--- src/rtl/lbm_cell_loader.sv ---
// Population loader: fetches nine Q3.13 words per cell from a 1-cycle-latency memory and presents
// them to the collider under valid/ready. Optional next-cell shadow prefetch: LBM_LOADER_PREFETCH_EN.
module lbm_cell_loader #(
  parameter int unsigned NUM_CELLS = 64,
  parameter int unsigned ADDR_W    = 12,
  parameter int unsigned BASE_ADDR = 0,
  localparam int unsigned CellW    = (NUM_CELLS > 1) ? $clog2(NUM_CELLS) : 1
) (
  input  logic              i_clk,
  input  logic              i_rst,
  input  logic              i_start,
  output logic              o_busy,
  output logic              o_done,
  output logic              o_mem_en,
  output logic [ADDR_W-1:0] o_mem_addr,
  input  logic [15:0]       i_mem_rdata,
  output logic              o_out_valid,
  input  logic              i_out_ready,
  output logic [CellW-1:0]  o_cell_idx,
  output logic [15:0]       o_f_null,
  output logic [15:0]       o_f_n,
  output logic [15:0]       o_f_ne,
  output logic [15:0]       o_f_e,
  output logic [15:0]       o_f_se,
  output logic [15:0]       o_f_s,
  output logic [15:0]       o_f_sw,
  output logic [15:0]       o_f_w,
  output logic [15:0]       o_f_nw
);

  localparam logic [CellW-1:0]  LastCell = CellW'(NUM_CELLS - 1);
  localparam logic [ADDR_W-1:0] BaseAddr = ADDR_W'(BASE_ADDR);
  localparam logic [3:0]        LastDir  = 4'd8;

  typedef enum logic [1:0] {StIdle, StFetch, StDrain, StPresent} state_e;

  state_e            r_state, w_state_d;
  logic [3:0]        r_dir, w_dir_d;
  logic [ADDR_W-1:0] r_addr, w_addr_d;
  logic [CellW-1:0]  r_cell, w_cell_d;
  logic              r_done, w_done_d;
  logic              w_mem_en;
  logic              r_cap_vld;
  logic [3:0]        r_cap_dir;
  logic [15:0]       r_f [9];
  logic [15:0]       w_f_d [9];
  logic              w_valid, w_hs, w_last_cell;

  assign w_hs        = w_valid & i_out_ready;
  assign w_last_cell = (r_cell == LastCell);

`ifdef LBM_LOADER_PREFETCH_EN
  logic              r_valid, w_valid_d;
  logic [15:0]       r_shadow [9];
  logic [15:0]       w_shadow_d [9];
  logic              r_shadow_full, w_shadow_full_d;
  logic [CellW-1:0]  r_fetch_cell, w_fetch_cell_d;
  logic              w_cap_last, w_f_free, w_can_start, w_more;

  assign w_valid    = r_valid;
  assign w_cap_last = r_cap_vld & (r_cap_dir == LastDir);
  assign w_f_free   = ~r_valid | w_hs;
  assign w_more     = (r_fetch_cell != LastCell);
  // A new fill may only start once the shadow bank cannot still be holding an unconsumed cell.
  assign w_can_start = ~r_shadow_full & (~w_cap_last | w_f_free);

  always_comb begin
    w_state_d      = r_state;
    w_dir_d        = r_dir;
    w_addr_d       = r_addr;
    w_cell_d       = r_cell;
    w_fetch_cell_d = r_fetch_cell;
    w_done_d       = 1'b0;
    w_mem_en       = 1'b0;
    unique case (r_state)
      StIdle: begin
        if (i_start) begin
          w_state_d      = StFetch;
          w_dir_d        = 4'd0;
          w_addr_d       = BaseAddr;
          w_cell_d       = '0;
          w_fetch_cell_d = '0;
        end
      end
      StFetch: begin
        w_mem_en = 1'b1;
        w_addr_d = r_addr + 1'b1;
        if (r_dir == LastDir) begin
          w_dir_d   = 4'd0;
          w_state_d = StDrain;
        end else begin
          w_dir_d = r_dir + 4'd1;
        end
      end
      StDrain, StPresent: begin
        // Issue dir 0 of the next cell straight away so fills run back to back.
        if (w_more && w_can_start) begin
          w_mem_en       = 1'b1;
          w_addr_d       = r_addr + 1'b1;
          w_dir_d        = 4'd1;
          w_fetch_cell_d = r_fetch_cell + 1'b1;
          w_state_d      = StFetch;
        end else begin
          w_state_d = StPresent;
        end
      end
      default: w_state_d = StIdle;
    endcase
    if (w_hs) begin
      if (w_last_cell) begin
        w_done_d  = 1'b1;
        w_state_d = StIdle;
        w_cell_d  = '0;
      end else begin
        w_cell_d = r_cell + 1'b1;
      end
    end
  end

  always_comb begin
    w_valid_d       = r_valid;
    w_shadow_full_d = r_shadow_full;
    for (int i = 0; i < 9; i++) begin
      w_f_d[i]      = r_f[i];
      w_shadow_d[i] = r_shadow[i];
    end
    if (w_hs && r_shadow_full) begin
      for (int i = 0; i < 9; i++) w_f_d[i] = r_shadow[i];
      w_shadow_full_d = 1'b0;
    end else if (w_hs) begin
      w_valid_d = 1'b0;
    end
    if (r_cap_vld) begin
      if (w_cap_last && w_f_free) begin
        // Completing fill bypasses the shadow so the presented bank loads on the final capture.
        for (int i = 0; i < 8; i++) w_f_d[i] = r_shadow[i];
        w_f_d[8]  = i_mem_rdata;
        w_valid_d = 1'b1;
      end else begin
        for (int i = 0; i < 9; i++) begin
          if (r_cap_dir == 4'(i)) w_shadow_d[i] = i_mem_rdata;
        end
        if (w_cap_last) w_shadow_full_d = 1'b1;
      end
    end
  end

  always_ff @(posedge i_clk) begin
    if (i_rst) begin
      r_valid       <= 1'b0;
      r_shadow_full <= 1'b0;
      r_fetch_cell  <= '0;
      for (int i = 0; i < 9; i++) r_shadow[i] <= '0;
    end else begin
      r_valid       <= w_valid_d;
      r_shadow_full <= w_shadow_full_d;
      r_fetch_cell  <= w_fetch_cell_d;
      for (int i = 0; i < 9; i++) r_shadow[i] <= w_shadow_d[i];
    end
  end
`else
  assign w_valid = (r_state == StPresent);

  always_comb begin
    w_state_d = r_state;
    w_dir_d   = r_dir;
    w_addr_d  = r_addr;
    w_cell_d  = r_cell;
    w_done_d  = 1'b0;
    w_mem_en  = 1'b0;
    unique case (r_state)
      StIdle: begin
        if (i_start) begin
          w_state_d = StFetch;
          w_dir_d   = 4'd0;
          w_addr_d  = BaseAddr;
          w_cell_d  = '0;
        end
      end
      StFetch: begin
        w_mem_en = 1'b1;
        w_addr_d = r_addr + 1'b1;
        if (r_dir == LastDir) begin
          w_dir_d   = 4'd0;
          w_state_d = StDrain;
        end else begin
          w_dir_d = r_dir + 4'd1;
        end
      end
      StDrain: w_state_d = StPresent;
      StPresent: begin
        if (w_hs) begin
          if (w_last_cell) begin
            w_done_d  = 1'b1;
            w_state_d = StIdle;
            w_cell_d  = '0;
          end else begin
            // Address register already points at the next cell's dir 0.
            w_cell_d  = r_cell + 1'b1;
            w_state_d = StFetch;
          end
        end
      end
      default: w_state_d = StIdle;
    endcase
  end

  always_comb begin
    for (int i = 0; i < 9; i++) begin
      w_f_d[i] = r_f[i];
      if (r_cap_vld && (r_cap_dir == 4'(i))) w_f_d[i] = i_mem_rdata;
    end
  end
`endif

  always_ff @(posedge i_clk) begin
    if (i_rst) begin
      r_state   <= StIdle;
      r_dir     <= 4'd0;
      r_addr    <= '0;
      r_cell    <= '0;
      r_done    <= 1'b0;
      r_cap_vld <= 1'b0;
      r_cap_dir <= 4'd0;
      for (int i = 0; i < 9; i++) r_f[i] <= '0;
    end else begin
      r_state   <= w_state_d;
      r_dir     <= w_dir_d;
      r_addr    <= w_addr_d;
      r_cell    <= w_cell_d;
      r_done    <= w_done_d;
      r_cap_vld <= w_mem_en;
      r_cap_dir <= r_dir;
      for (int i = 0; i < 9; i++) r_f[i] <= w_f_d[i];
    end
  end

  assign o_busy      = (r_state != StIdle);
  assign o_done      = r_done;
  assign o_mem_en    = w_mem_en;
  assign o_mem_addr  = r_addr;
  assign o_out_valid = w_valid;
  assign o_cell_idx  = r_cell;
  assign o_f_null    = r_f[0];
  assign o_f_n       = r_f[1];
  assign o_f_ne      = r_f[2];
  assign o_f_e       = r_f[3];
  assign o_f_se      = r_f[4];
  assign o_f_s       = r_f[5];
  assign o_f_sw      = r_f[6];
  assign o_f_w       = r_f[7];
  assign o_f_nw      = r_f[8];

endmodule

--- config.mk ---
export PLATFORM = asap7
export DESIGN_NAME = lbm_cell_loader
export DESIGN_NICKNAME = d
export VERILOG_FILES = /design/src/rtl/lbm_cell_loader.sv
export SDC_FILE = /design/constraint.sdc
export NUM_CORES = 1
export LEC_CHECK = 0
export ABC_AREA = 1
export BUFFER_PORTS_ARGS = -buffer_cell BUFx2_ASAP7_75t_R
export CAP_MARGIN = 20
export CORE_MARGIN = 1
export CORE_UTILIZATION = 50
export CORNER = BC
export DETAILED_ROUTE_END_ITERATION = 16
export PLACE_DENSITY = 0.82
export REMOVE_ABC_BUFFERS = 1
export SLEW_MARGIN = 20
export SYNTH_ARGS = -nofsm -noshare
export SYNTH_HDL_FRONTEND = slang
export SYNTH_SLANG_ARGS = --single-unit
--- constraint.sdc ---
# times in ps, capacitances in fF
create_clock -name i_clk -period 180 [get_ports i_clk]
set_clock_uncertainty 10 [all_clocks]
set_input_delay 27 -clock i_clk [delete_from_list [all_inputs] [get_ports i_clk]]
set_output_delay 27 -clock i_clk [all_outputs]
set_load 5 [all_outputs]
==> results of run 1 <==
-- through the flow --
stage                     hold WS (ps)  utilization, %  std cells  setup TNS [ps]  total power, uW
after detailed placement          30.2            58.5       1115               0             1750
after global placement            29.9            58.5       1115               0             1750
after CTS                        0.192            64.0       1208           -52.8             3020
after global routing            0.0663            65.8       1249           -77.9             3080
after floorplan                   11.7               -        779           -3424             1640
final                             1.59            65.8       1249           -53.5             3020
-- logic make-up (layout without fill, tap and decap cells) --
kind of cell,Yosys count,count (layout),synth area share [%]
buffers and inverters,245,542,12.1
and+or+nand+nor,89,90,8.10
DFF,174,174,46.3
AOI/OAI and AO/OA,335,335,33.4
-- sequential cells by signal (all words and copies together), names as in the netlist --
| name | cells |
|---|---|
| r_f | 144 |
| o_mem_addr | 12 |
| o_cell_idx | 6 |
| r_cap_dir | 4 |
| r_dir | 4 |
| r_state | 2 |
| o_done | 1 |
| r_cap_vld | 1 |
-- metal layers --
metal / vias up / global-route usage, % / part of all wire [%]
M1: 3232 / - / -
M2: 4224 / 22.7 / 36
M7: - / 0 / 0
M5: 0 / 2.45 / 3.0
M6: 0 / 0 / 0
M3: 494 / 20.1 / 50
M4: 103 / 3.13 / 11
-- power groups by stage --
stage / Sequential, uW / Clock (uW) / Combinational (uW)
floorplan: 1540 / 0 / 98.9
global placement: 1540 / 0 / 206
detailed placement: 1540 / 0 / 207
CTS: 1500 / 1280 / 238
global route: 1490 / 1320 / 259
finish: 1490 / 1280 / 249
-- placed cells by master, fill, tap and decap left out --
master	count
NOR3x1	3
BUFx2	217
NOR2x2	5
BUFx3	87
AND2x4	1
CKINVDCx8	1
OAI21x1	5
INVx1	163
INVx2	15
INVx5	5
CKINVDCx5p33	3
BUFx10	16
OA22x2	1
NAND2x1	31
AOI221x1	1
INVx4	1
NOR2x1	22
INVx6	2
CKINVDCx6p67	2
AND3x1	9
NAND2x2	6
AOI22x1	2
AOI211x1	2
AND2x2	6
OA211x2	1
DFFHQNx1	173
AO21x1	17
NAND3x1	4
AO32x1	1
AOI21x1	151
AND3x2	1
OA21x2	154
AND4x1	2
CKINVDCx9p33	1
INVx3	4
BUFx4	2
BUFx6f	23
DFFHQNx2	1
-- worst paths after layout --
path	slack [ps]	endpoint	cells after the start
worst min-delay path	2	r_f[0][133]	4
worst max register to register	-1	o_cell_idx[5]	9
worst min register to register	28	r_cap_dir[3]	1
worst max-delay path	-18	o_out_valid	4
-- timing repair --
item                                   CTS  global route
setup endpoints to repair               15            41
endpoints found under the hold margin  157             7
gates resized for setup                 23            23
hold buffers                            45             3
gates cloned                             0             3
setup buffers                           19            36
pin swaps                                2             8
-- worst register-to-register path: cells and delay by family, from the launching register on --
family,cells,stage delay [ps]
simple gates,5,55
buf+inv,3,51
flops,1,42
compound gates,1,18
-- final cells by class --
cell class	instances	share of cell area, %
timing repair buffer	328	19.0
sequential	174	35.9
clock buffer	17	2.38
multi-input combinational	425	32.4
clock inverter	15	2.27
inverter	181	5.84
timing repair inverter	1	0.0412
tap	108	2.23
==> out/metrics.cfg, run 1 <==
[synth]
synth_common_cells=INVx1, DFFHQNx1, OA21x2
synth.top_cell.area_share_pct=46.3
yosysTopAreaCell=DFFHQNx1
synth_most_common_cell=INVx1
synth_area_leaders=DFFHQNx1, AOI21x1, OA21x2, INVx1, BUFx2
yosysSeqAreaShare_pct=46.3
synth_cells=843
synth_ff_type=DFFHQNx1
netlist_area_um2=109
yosys_warnings=2
synth_async_sr_flop_share_pct=0
syn_avg_cell_area_um2=0.130
synth.distinct_cells=29
yosys_register_bits=174

[clock_tree]
cts_tree=done
cts_htree_levels=4
cts.sinks=174
cts_root_buf=BUFx4
clk_pin_slew_ps=15
cts_buffers=17
clock_path_buffers=2
insertion_delay_ps=64

[timing]
tightest_slew_ps=80.1
relSlewSlack_pct=75.0
timing.final.hold_violations=0
fin_crit_sh_pct=110
finalSetupViolations=6
fmaxAchievable_mhz=5060
timing.final.ws_setup_ps=-17.8
slew_violations=0
fin_crit_ps=198
rsz0062_at_grt=true

[pwr]
p_int_uw=2180
irDropWorstVdd_v=0.0100
power_density_nw_per_um2=21400
seq_power_share_pct=49.5
p_comb_share_pct=8.3
switching_share_pct=27.7
power.share.clock_pct=42.3
leakage_uw=0.0971
p_sw_uw=838

[layout]
multi_input_area_um2=45.8
fill_cells=1034
antennaDiodeCount=0
finalNetCount=1148
stdcell_area_um2=141
seq_area_um2=50.8
drive_gt1_share_pct=48.6
area_growth_pct=29.2

[critical_path]
end_kind=output pin
path_cells=BUFx3, BUFx6f, NOR2x2, BUFx6f
crit_arrival_ps=161
cpMostUsedCell=BUFx6f
crit_required_ps=143
r2r-start=r_state[1]
start_kind=register
cp_max_fo=2
crit_buf_inv=3
crit_family=buffers and inverters
max_stage_delay_ps=43
cp-startpoint=r_state[1]
criticalPathCategory=register to output pin
cp_slowest_cell=DFFHQNx1

[floorplan]
die_area_um2=282
ios=186
initial_core_util_pct=50.9
fp.dieH_um=16.8
rows=54
die_w_um=16.8
core-area_um2=215

[route]
routed-wl-m3_um=1190
antenna_left=0
drtIter0Drc=96
detail_route.wirelength.m2_um=869
route.vias.total=8053
avgViaCountPerCell=6.45
drtPass1Iterations=4
drc=0
m4_length_um=266
wl_per_cell_um=1.92
routed_wl_um=2400

[min_path]
min_path_type=primary input to register
hold_start=i_mem_rdata[5]

[grt]
grt_pass1_wl_um=3650
first_global_vias=7450
grt_start_max_net_pins=35
grt_overflow=0
grt_util_all_layers_pct=9.91

[placement]
io_buffers=185
gp_congestion=0.544
dp_slack_ps=10.6
place_area_um2=126
dp_hpwl_um=1670

[status]
status=finished, violations left
violations=setup timing

[run]
drv_cap=0

Note: power is estimated with default switching activity, not from simulation.
==> run 2: changes to the inputs <==
--- a/config.mk
+++ b/config.mk
@@ -5,14 +5,13 @@
 export SDC_FILE = /design/constraint.sdc
 export NUM_CORES = 1
 export LEC_CHECK = 0
-export ABC_AREA = 1
 export BUFFER_PORTS_ARGS = -buffer_cell BUFx2_ASAP7_75t_R
 export CAP_MARGIN = 20
 export CORE_MARGIN = 1
-export CORE_UTILIZATION = 50
+export CORE_UTILIZATION = 55
 export CORNER = BC
 export DETAILED_ROUTE_END_ITERATION = 16
-export PLACE_DENSITY = 0.82
+export PLACE_DENSITY = 0.86
 export REMOVE_ABC_BUFFERS = 1
 export SLEW_MARGIN = 20
 export SYNTH_ARGS = -nofsm -noshare
==> constraint.sdc (replaced) <==
# times in ps, capacitances in fF
create_clock -name i_clk -period 260 [get_ports i_clk]
set_clock_uncertainty 10 [all_clocks]
set_input_delay 39 -clock i_clk [delete_from_list [all_inputs] [get_ports i_clk]]
set_output_delay 39 -clock i_clk [all_outputs]
set_load 5 [all_outputs]
==> out/metrics.cfg, run 2 <==
[status]
status=finished, final reports clean  ; was finished, violations left

[placement]
io_buffers=185  ; unchanged
dp_slack_ps=56.6  ; was 10.6 ps
dp_hpwl_um=1520  ; was 1670 um
gp_congestion=0.566  ; was 0.544

[grt]
grt_overflow=0  ; unchanged
grt_util_all_layers_pct=10.6  ; was 9.91%
grt_pass1_wl_um=3460  ; was 3650 um
first_global_vias=7055  ; was 7,450
grt_start_max_net_pins=104  ; was 35

[route]
drtIter0Drc=219  ; was 96
drc=0  ; unchanged
drtPass1Iterations=4  ; unchanged
antenna_left=0  ; unchanged
wl_per_cell_um=1.95  ; was 1.92 um
route.vias.total=7720  ; was 8,053
avgViaCountPerCell=6.93  ; was 6.45
routed_wl_um=2180  ; was 2400 um

[timing]
relSlewSlack_pct=60.8  ; was 75.0%
timing.final.hold_violations=0  ; unchanged
finalSetupViolations=0  ; was 6
tightest_slew_ps=125  ; was 80.1 ps
rsz0062_at_grt=false  ; was true
fin_crit_sh_pct=95.6
slew_violations=0  ; unchanged
fin_crit_ps=249
fmaxAchievable_mhz=4020
timing.final.ws_setup_ps=11.3  ; was -17.8 ps

[synth]
yosys_register_bits=174  ; unchanged
netlist_area_um2=105  ; was 109 um2
synth_area_leaders=DFFHQNx1, OA211x2, NAND2x1, INVx1, BUFx2  ; was DFFHQNx1, AOI21x1, OA21x2, INVx1, BUFx2
synth_async_sr_flop_share_pct=0  ; unchanged
synth.distinct_cells=29  ; unchanged
yosys_warnings=2  ; unchanged
synth_most_common_cell=INVx1  ; unchanged
yosysSeqAreaShare_pct=48.5  ; was 46.3%
synth.top_cell.area_share_pct=48.5  ; was 46.3%
synth_common_cells=INVx1, DFFHQNx1, NAND2x1  ; was INVx1, DFFHQNx1, OA21x2
yosysTopAreaCell=DFFHQNx1  ; unchanged
syn_avg_cell_area_um2=0.128  ; was 0.130 um2
synth_ff_type=DFFHQNx1  ; unchanged
synth_cells=815  ; was 843

[critical_path]
end_kind=output pin  ; unchanged
start_kind=register  ; unchanged
crit_required_ps=211  ; was 143 ps
crit_arrival_ps=200  ; was 161 ps
criticalPathCategory=register to output pin  ; unchanged
cp_max_fo=8  ; was 2

[layout]
area_growth_pct=20.9  ; was 29.2%
layout_commonest_cell=BUFx2  ; unchanged
antennaDiodeCount=0  ; unchanged
final_cell_mix=BUFx2, INVx1, DFFHQNx1, NAND2x1, OA211x2  ; was BUFx2, DFFHQNx1, INVx1, OA21x2, AOI21x1
top_register=r_f  ; unchanged
drive_gt1_share_pct=42.7  ; was 48.6%
largest_reg_flops=144  ; unchanged
finalNetCount=1021  ; was 1,148

[floorplan]
core-area_um2=185  ; was 215 um2
fp.dieH_um=15.8  ; was 16.8 um
ios=186  ; unchanged
die_area_um2=249  ; was 282 um2
rows=50  ; was 54
die_w_um=15.8  ; was 16.8 um
initial_core_util_pct=56.5  ; was 50.9%

[pwr]
irDropWorstVdd_v=0.00594  ; was 0.0100 V
leakage_uw=0.0817  ; was 0.0971 uW
p_total_uw=2140  ; was 3020 uW
power_density_nw_per_um2=16900  ; was 21,400 nW/um2

[min_path]
min_path_type=primary input to register  ; unchanged

[clock_tree]
cts.sinks=174  ; unchanged
clk_pin_slew_ps=16  ; was 15 ps
insertion_delay_ps=63  ; was 64 ps
post-cts-setup-buffers=0  ; was 19
cts_htree_levels=4  ; unchanged
cts_tree=done  ; unchanged
cts_buffers=17  ; unchanged
cts_root_buf=BUFx4  ; unchanged
clock_path_buffers=2  ; unchanged

[run]
drv_cap=0  ; unchanged

run 2: cell types whose count changed after synthesis, moves of 120 or more:
cell,change
OA211x2,+148
NAND2x1,+120
AOI21x1,-142
OA21x2,-146
run 2: layout make-up:
cell class | count | area (um2)
Clock buffer | 21 | 4.80
Clock inverter | 11 | 1.69
Fill cell | 930 | 58.6
Inverter | 177 | 7.79
Multi-Input combinational cell | 406 | 41.8
Sequential cell | 174 | 50.8
Tap cell | 100 | 2.92
Timing Repair Buffer | 225 | 16.8
run 2: kinds of logic after synthesis:
family	after synthesis	share of synthesized area (%)
buf+inv	235	11.6
simple gates	214	18.5
compound gates	190	21.0
flops	174	48.5
xor+xnor	2	0.306
run 2: path summary, 6_finish.rpt:
| check | startpoint | endpoint | slack, ps | cells after the start |
|---|---|---|---|---|
| hold reg to reg | r_dir[2] | r_cap_dir[2] | 28 | 1 |
| setup / recovery | r_state[0] | o_mem_en | 11 | 4 |
| setup reg to reg | r_cap_dir[1] | r_f[0][76] | 56 | 5 |
| hold / removal | i_rst | o_cell_idx[0] | 3 | 4 |
run 2: where the power goes:
part           total (uW)  leakage [uW]  internal [uW]  switching, uW
clock                 978       0.00549            556            422
sequential           1040        0.0287           1030           12.0
combinational         121        0.0475           46.6           74.8
run 2: repair_timing:
item / in CTS / in global routing
resized for setup: 1 / 2
pin swaps: 0 / 0
endpoints found under the setup margin: 1 / 1
hold buffers: 20 / 0
hold endpoints to repair: 151 / 0
run 2: layer usage:
metal	global-route usage, %	routed length, um	vias up
M1	-	-	3015
M2	25.3	815	4034
M3	20.3	999	566
M4	3.39	282	105
M5	3.16	79	0
M6	0	0	0
M7	0	0	-
run 2: worst max-delay path: stages (launching register included):
cell and delay (ps):
DFFHQNx2 56, INVx2 20, NAND2x2 23, INVx2 13
BUFx2 22
run 2: per-stage QoR:
| stage | util, % | cells | TNS (ps) | instance area [um2] | hold WS (ps) |
|---|---|---|---|---|---|
| 2_1_floorplan | - | 757 | -8355 | 100 | 23.7 |
| 3_3_place_gp | 64.0 | 1062 | 0 | 119 | 29.4 |
| 3_5_place_dp | 64.0 | 1062 | 0 | 119 | 29.3 |
| 4_1_cts | 68.3 | 1114 | 0 | 126 | 3.03 |
| 5_1_grt | 68.3 | 1114 | 0 | 127 | 1.56 |
| 6_report | 68.3 | 1114 | 0 | 127 | 3.49 |
==> run 3: changes to the inputs <==
--- a/config.mk
+++ b/config.mk
@@ -10,9 +10,11 @@
 export CORE_MARGIN = 1
 export CORE_UTILIZATION = 55
 export CORNER = BC
+export CTS_BUF_LIST = BUFx8_ASAP7_75t_R
 export DETAILED_ROUTE_END_ITERATION = 16
 export PLACE_DENSITY = 0.86
 export REMOVE_ABC_BUFFERS = 1
+export SETUP_SLACK_MARGIN = 10.0
 export SLEW_MARGIN = 20
 export SYNTH_ARGS = -nofsm -noshare
 export SYNTH_HDL_FRONTEND = slang
==> out/metrics.cfg, run 3 (synthesis results as in run 2) <==
[layout]
final_cell_mix=BUFx2, INVx1, DFFHQNx1, NAND2x1, OA211x2  ; unchanged
multi_input_area_um2=41.8  ; unchanged
finalNetCount=1002  ; was 1,021
antennaDiodeCount=0  ; unchanged
stdcell_area_um2=124  ; was 127 um2
layout_commonest_cell=BUFx2  ; unchanged
drive_gt1_share_pct=41.5  ; was 42.7%
top_register=r_f  ; unchanged
seq_area_um2=50.8  ; about the same
area_growth_pct=18.2  ; was 20.9%
largest_reg_flops=144  ; unchanged
fill_cells=967  ; was 930

[clock_tree]
cts_tree=done  ; unchanged
clk_pin_slew_ps=16  ; about the same
post-cts-setup-buffers=0  ; unchanged
cts.sinks=174  ; unchanged
cts_htree_levels=4  ; unchanged
clock_path_buffers=2  ; unchanged
cts_buffers=17  ; unchanged
cts_root_buf=BUFx8  ; was BUFx4
insertion_delay_ps=49  ; was 63 ps

[status]
status=finished, final reports clean  ; unchanged

[critical_path]
start_kind=register  ; unchanged
cp_max_fo=8  ; unchanged
criticalPathCategory=register to output pin  ; unchanged
crit_arrival_ps=191  ; was 200 ps
end_kind=output pin  ; unchanged
crit_required_ps=211  ; about the same

[timing]
finalSetupViolations=0  ; unchanged
slew_violations=0  ; unchanged
timing.final.hold_violations=0  ; unchanged
holdWs_ps=2.99  ; was 3.49 ps
relSlewSlack_pct=36.4  ; was 60.8%
tightest_slew_ps=204  ; was 125 ps
fin_crit_ps=240  ; was 249 ps
rsz0062_at_grt=false  ; unchanged
fin_crit_sh_pct=92.3  ; was 95.6%
fmaxAchievable_mhz=4170  ; was 4020 MHz

[route]
drc=0  ; unchanged
antenna_left=0  ; unchanged
avgViaCountPerCell=6.94  ; was 6.93
routed-wl-m3_um=996  ; was 999 um
routed_wl_um=2160  ; was 2180 um
detail_route.wirelength.m2_um=820  ; was 815 um
drtPass1Iterations=4  ; unchanged
drtIter0Drc=225  ; was 219
wl_per_cell_um=1.97  ; was 1.95 um
route.vias.total=7594  ; was 7,720
m4_length_um=263  ; was 282 um

[grt]
first_global_vias=6954  ; was 7,055
grt_util_all_layers_pct=10.5  ; was 10.6%
grt_start_max_net_pins=104  ; unchanged
grt_pass1_wl_um=3410  ; was 3460 um
grt_overflow=0  ; unchanged

[placement]
place_area_um2=119  ; unchanged
dp_hpwl_um=1520  ; unchanged
io_buffers=185  ; unchanged
gp_congestion=0.566  ; unchanged

[floorplan]
initial_core_util_pct=56.5  ; unchanged
rows=50  ; unchanged
die_w_um=15.8  ; unchanged
die_area_um2=249  ; unchanged
core-area_um2=185  ; unchanged
fp.dieH_um=15.8  ; unchanged
ios=186  ; unchanged

[pwr]
irDropWorstVdd_v=0.00479  ; was 0.00594 V
p_total_uw=1910  ; was 2140 uW
leakage_uw=0.0791  ; was 0.0817 uW
power_density_nw_per_um2=15400  ; was 16,900 nW/um2

[run]
drv_cap=0  ; unchanged

[min_path]
min_path_type=primary input to register  ; unchanged

==> run 3: cell count changes in the layout (fill, tap and decap cells not counted), sizes merged <==
cell,previous run,this run
INV,185,188
BUF,246,224
==> run 3: worst paths after layout <==
check                       to  depth (start not counted)  slack (ps)         start
setup / recovery      o_mem_en                          4          20    r_state[1]
hold / removal      r_state[1]                          3           3   i_out_ready
setup reg to reg    r_f[0][76]                          5          56  r_cap_dir[1]
hold reg to reg   r_cap_dir[2]                          1          29      r_dir[2]
==> run 3: final cells by class <==
class	instances	share of cell area, %
clock inverter	14	1.58
sequential	174	41.0
inverter	177	6.29
multi-input combinational	406	33.7
clock buffer	18	2.55
tap	100	2.36
timing repair buffer	206	12.5
==> run 3: per-layer routing <==
metal,part of all wire (%),vias to the layer above,global-route usage (%)
M7,0,-,0
M6,0,0,0
M5,3.6,0,3.17
M4,12,109,3.39
M3,46,530,19.9
M2,38,3978,25.1
M1,-,2977,-
==> run 3: where the power goes <==
| part | total [uW] | switching, uW | internal, uW |
|---|---|---|---|
| registers | 1040 | 12.0 | 1020 |
| logic | 115 | 72.9 | 41.9 |
| clock network | 757 | 407 | 350 |
| total | 1910 | 492 | 1420 |
==> run 3: critical path, stage by stage, from the launching register on <==
cell	delay, ps
DFFHQNx1	60
BUFx3	27
NAND2x2	17
INVx2	13
BUFx2	22
==> run 3: per-stage QoR <==
stage               utilization (%)  setup WS, ps  instances  setup TNS, ps
detailed placement             64.0          56.6       1062              0
finish                         66.8          20.0       1095              0
global placement               64.0          58.2       1062              0
floorplan                         -         -66.0        757          -8355
CTS                            66.8          16.9       1095              0
global route                   66.8          11.7       1095              0
==> run 3: what timing repair did <==
| item | in CTS | in global routing |
|---|---|---|
| hold endpoints to repair | 4 | 0 |
| hold buffers | 1 | 0 |
| endpoints found under the setup margin | 1 | 1 |
| resized for setup | 1 | 1 |
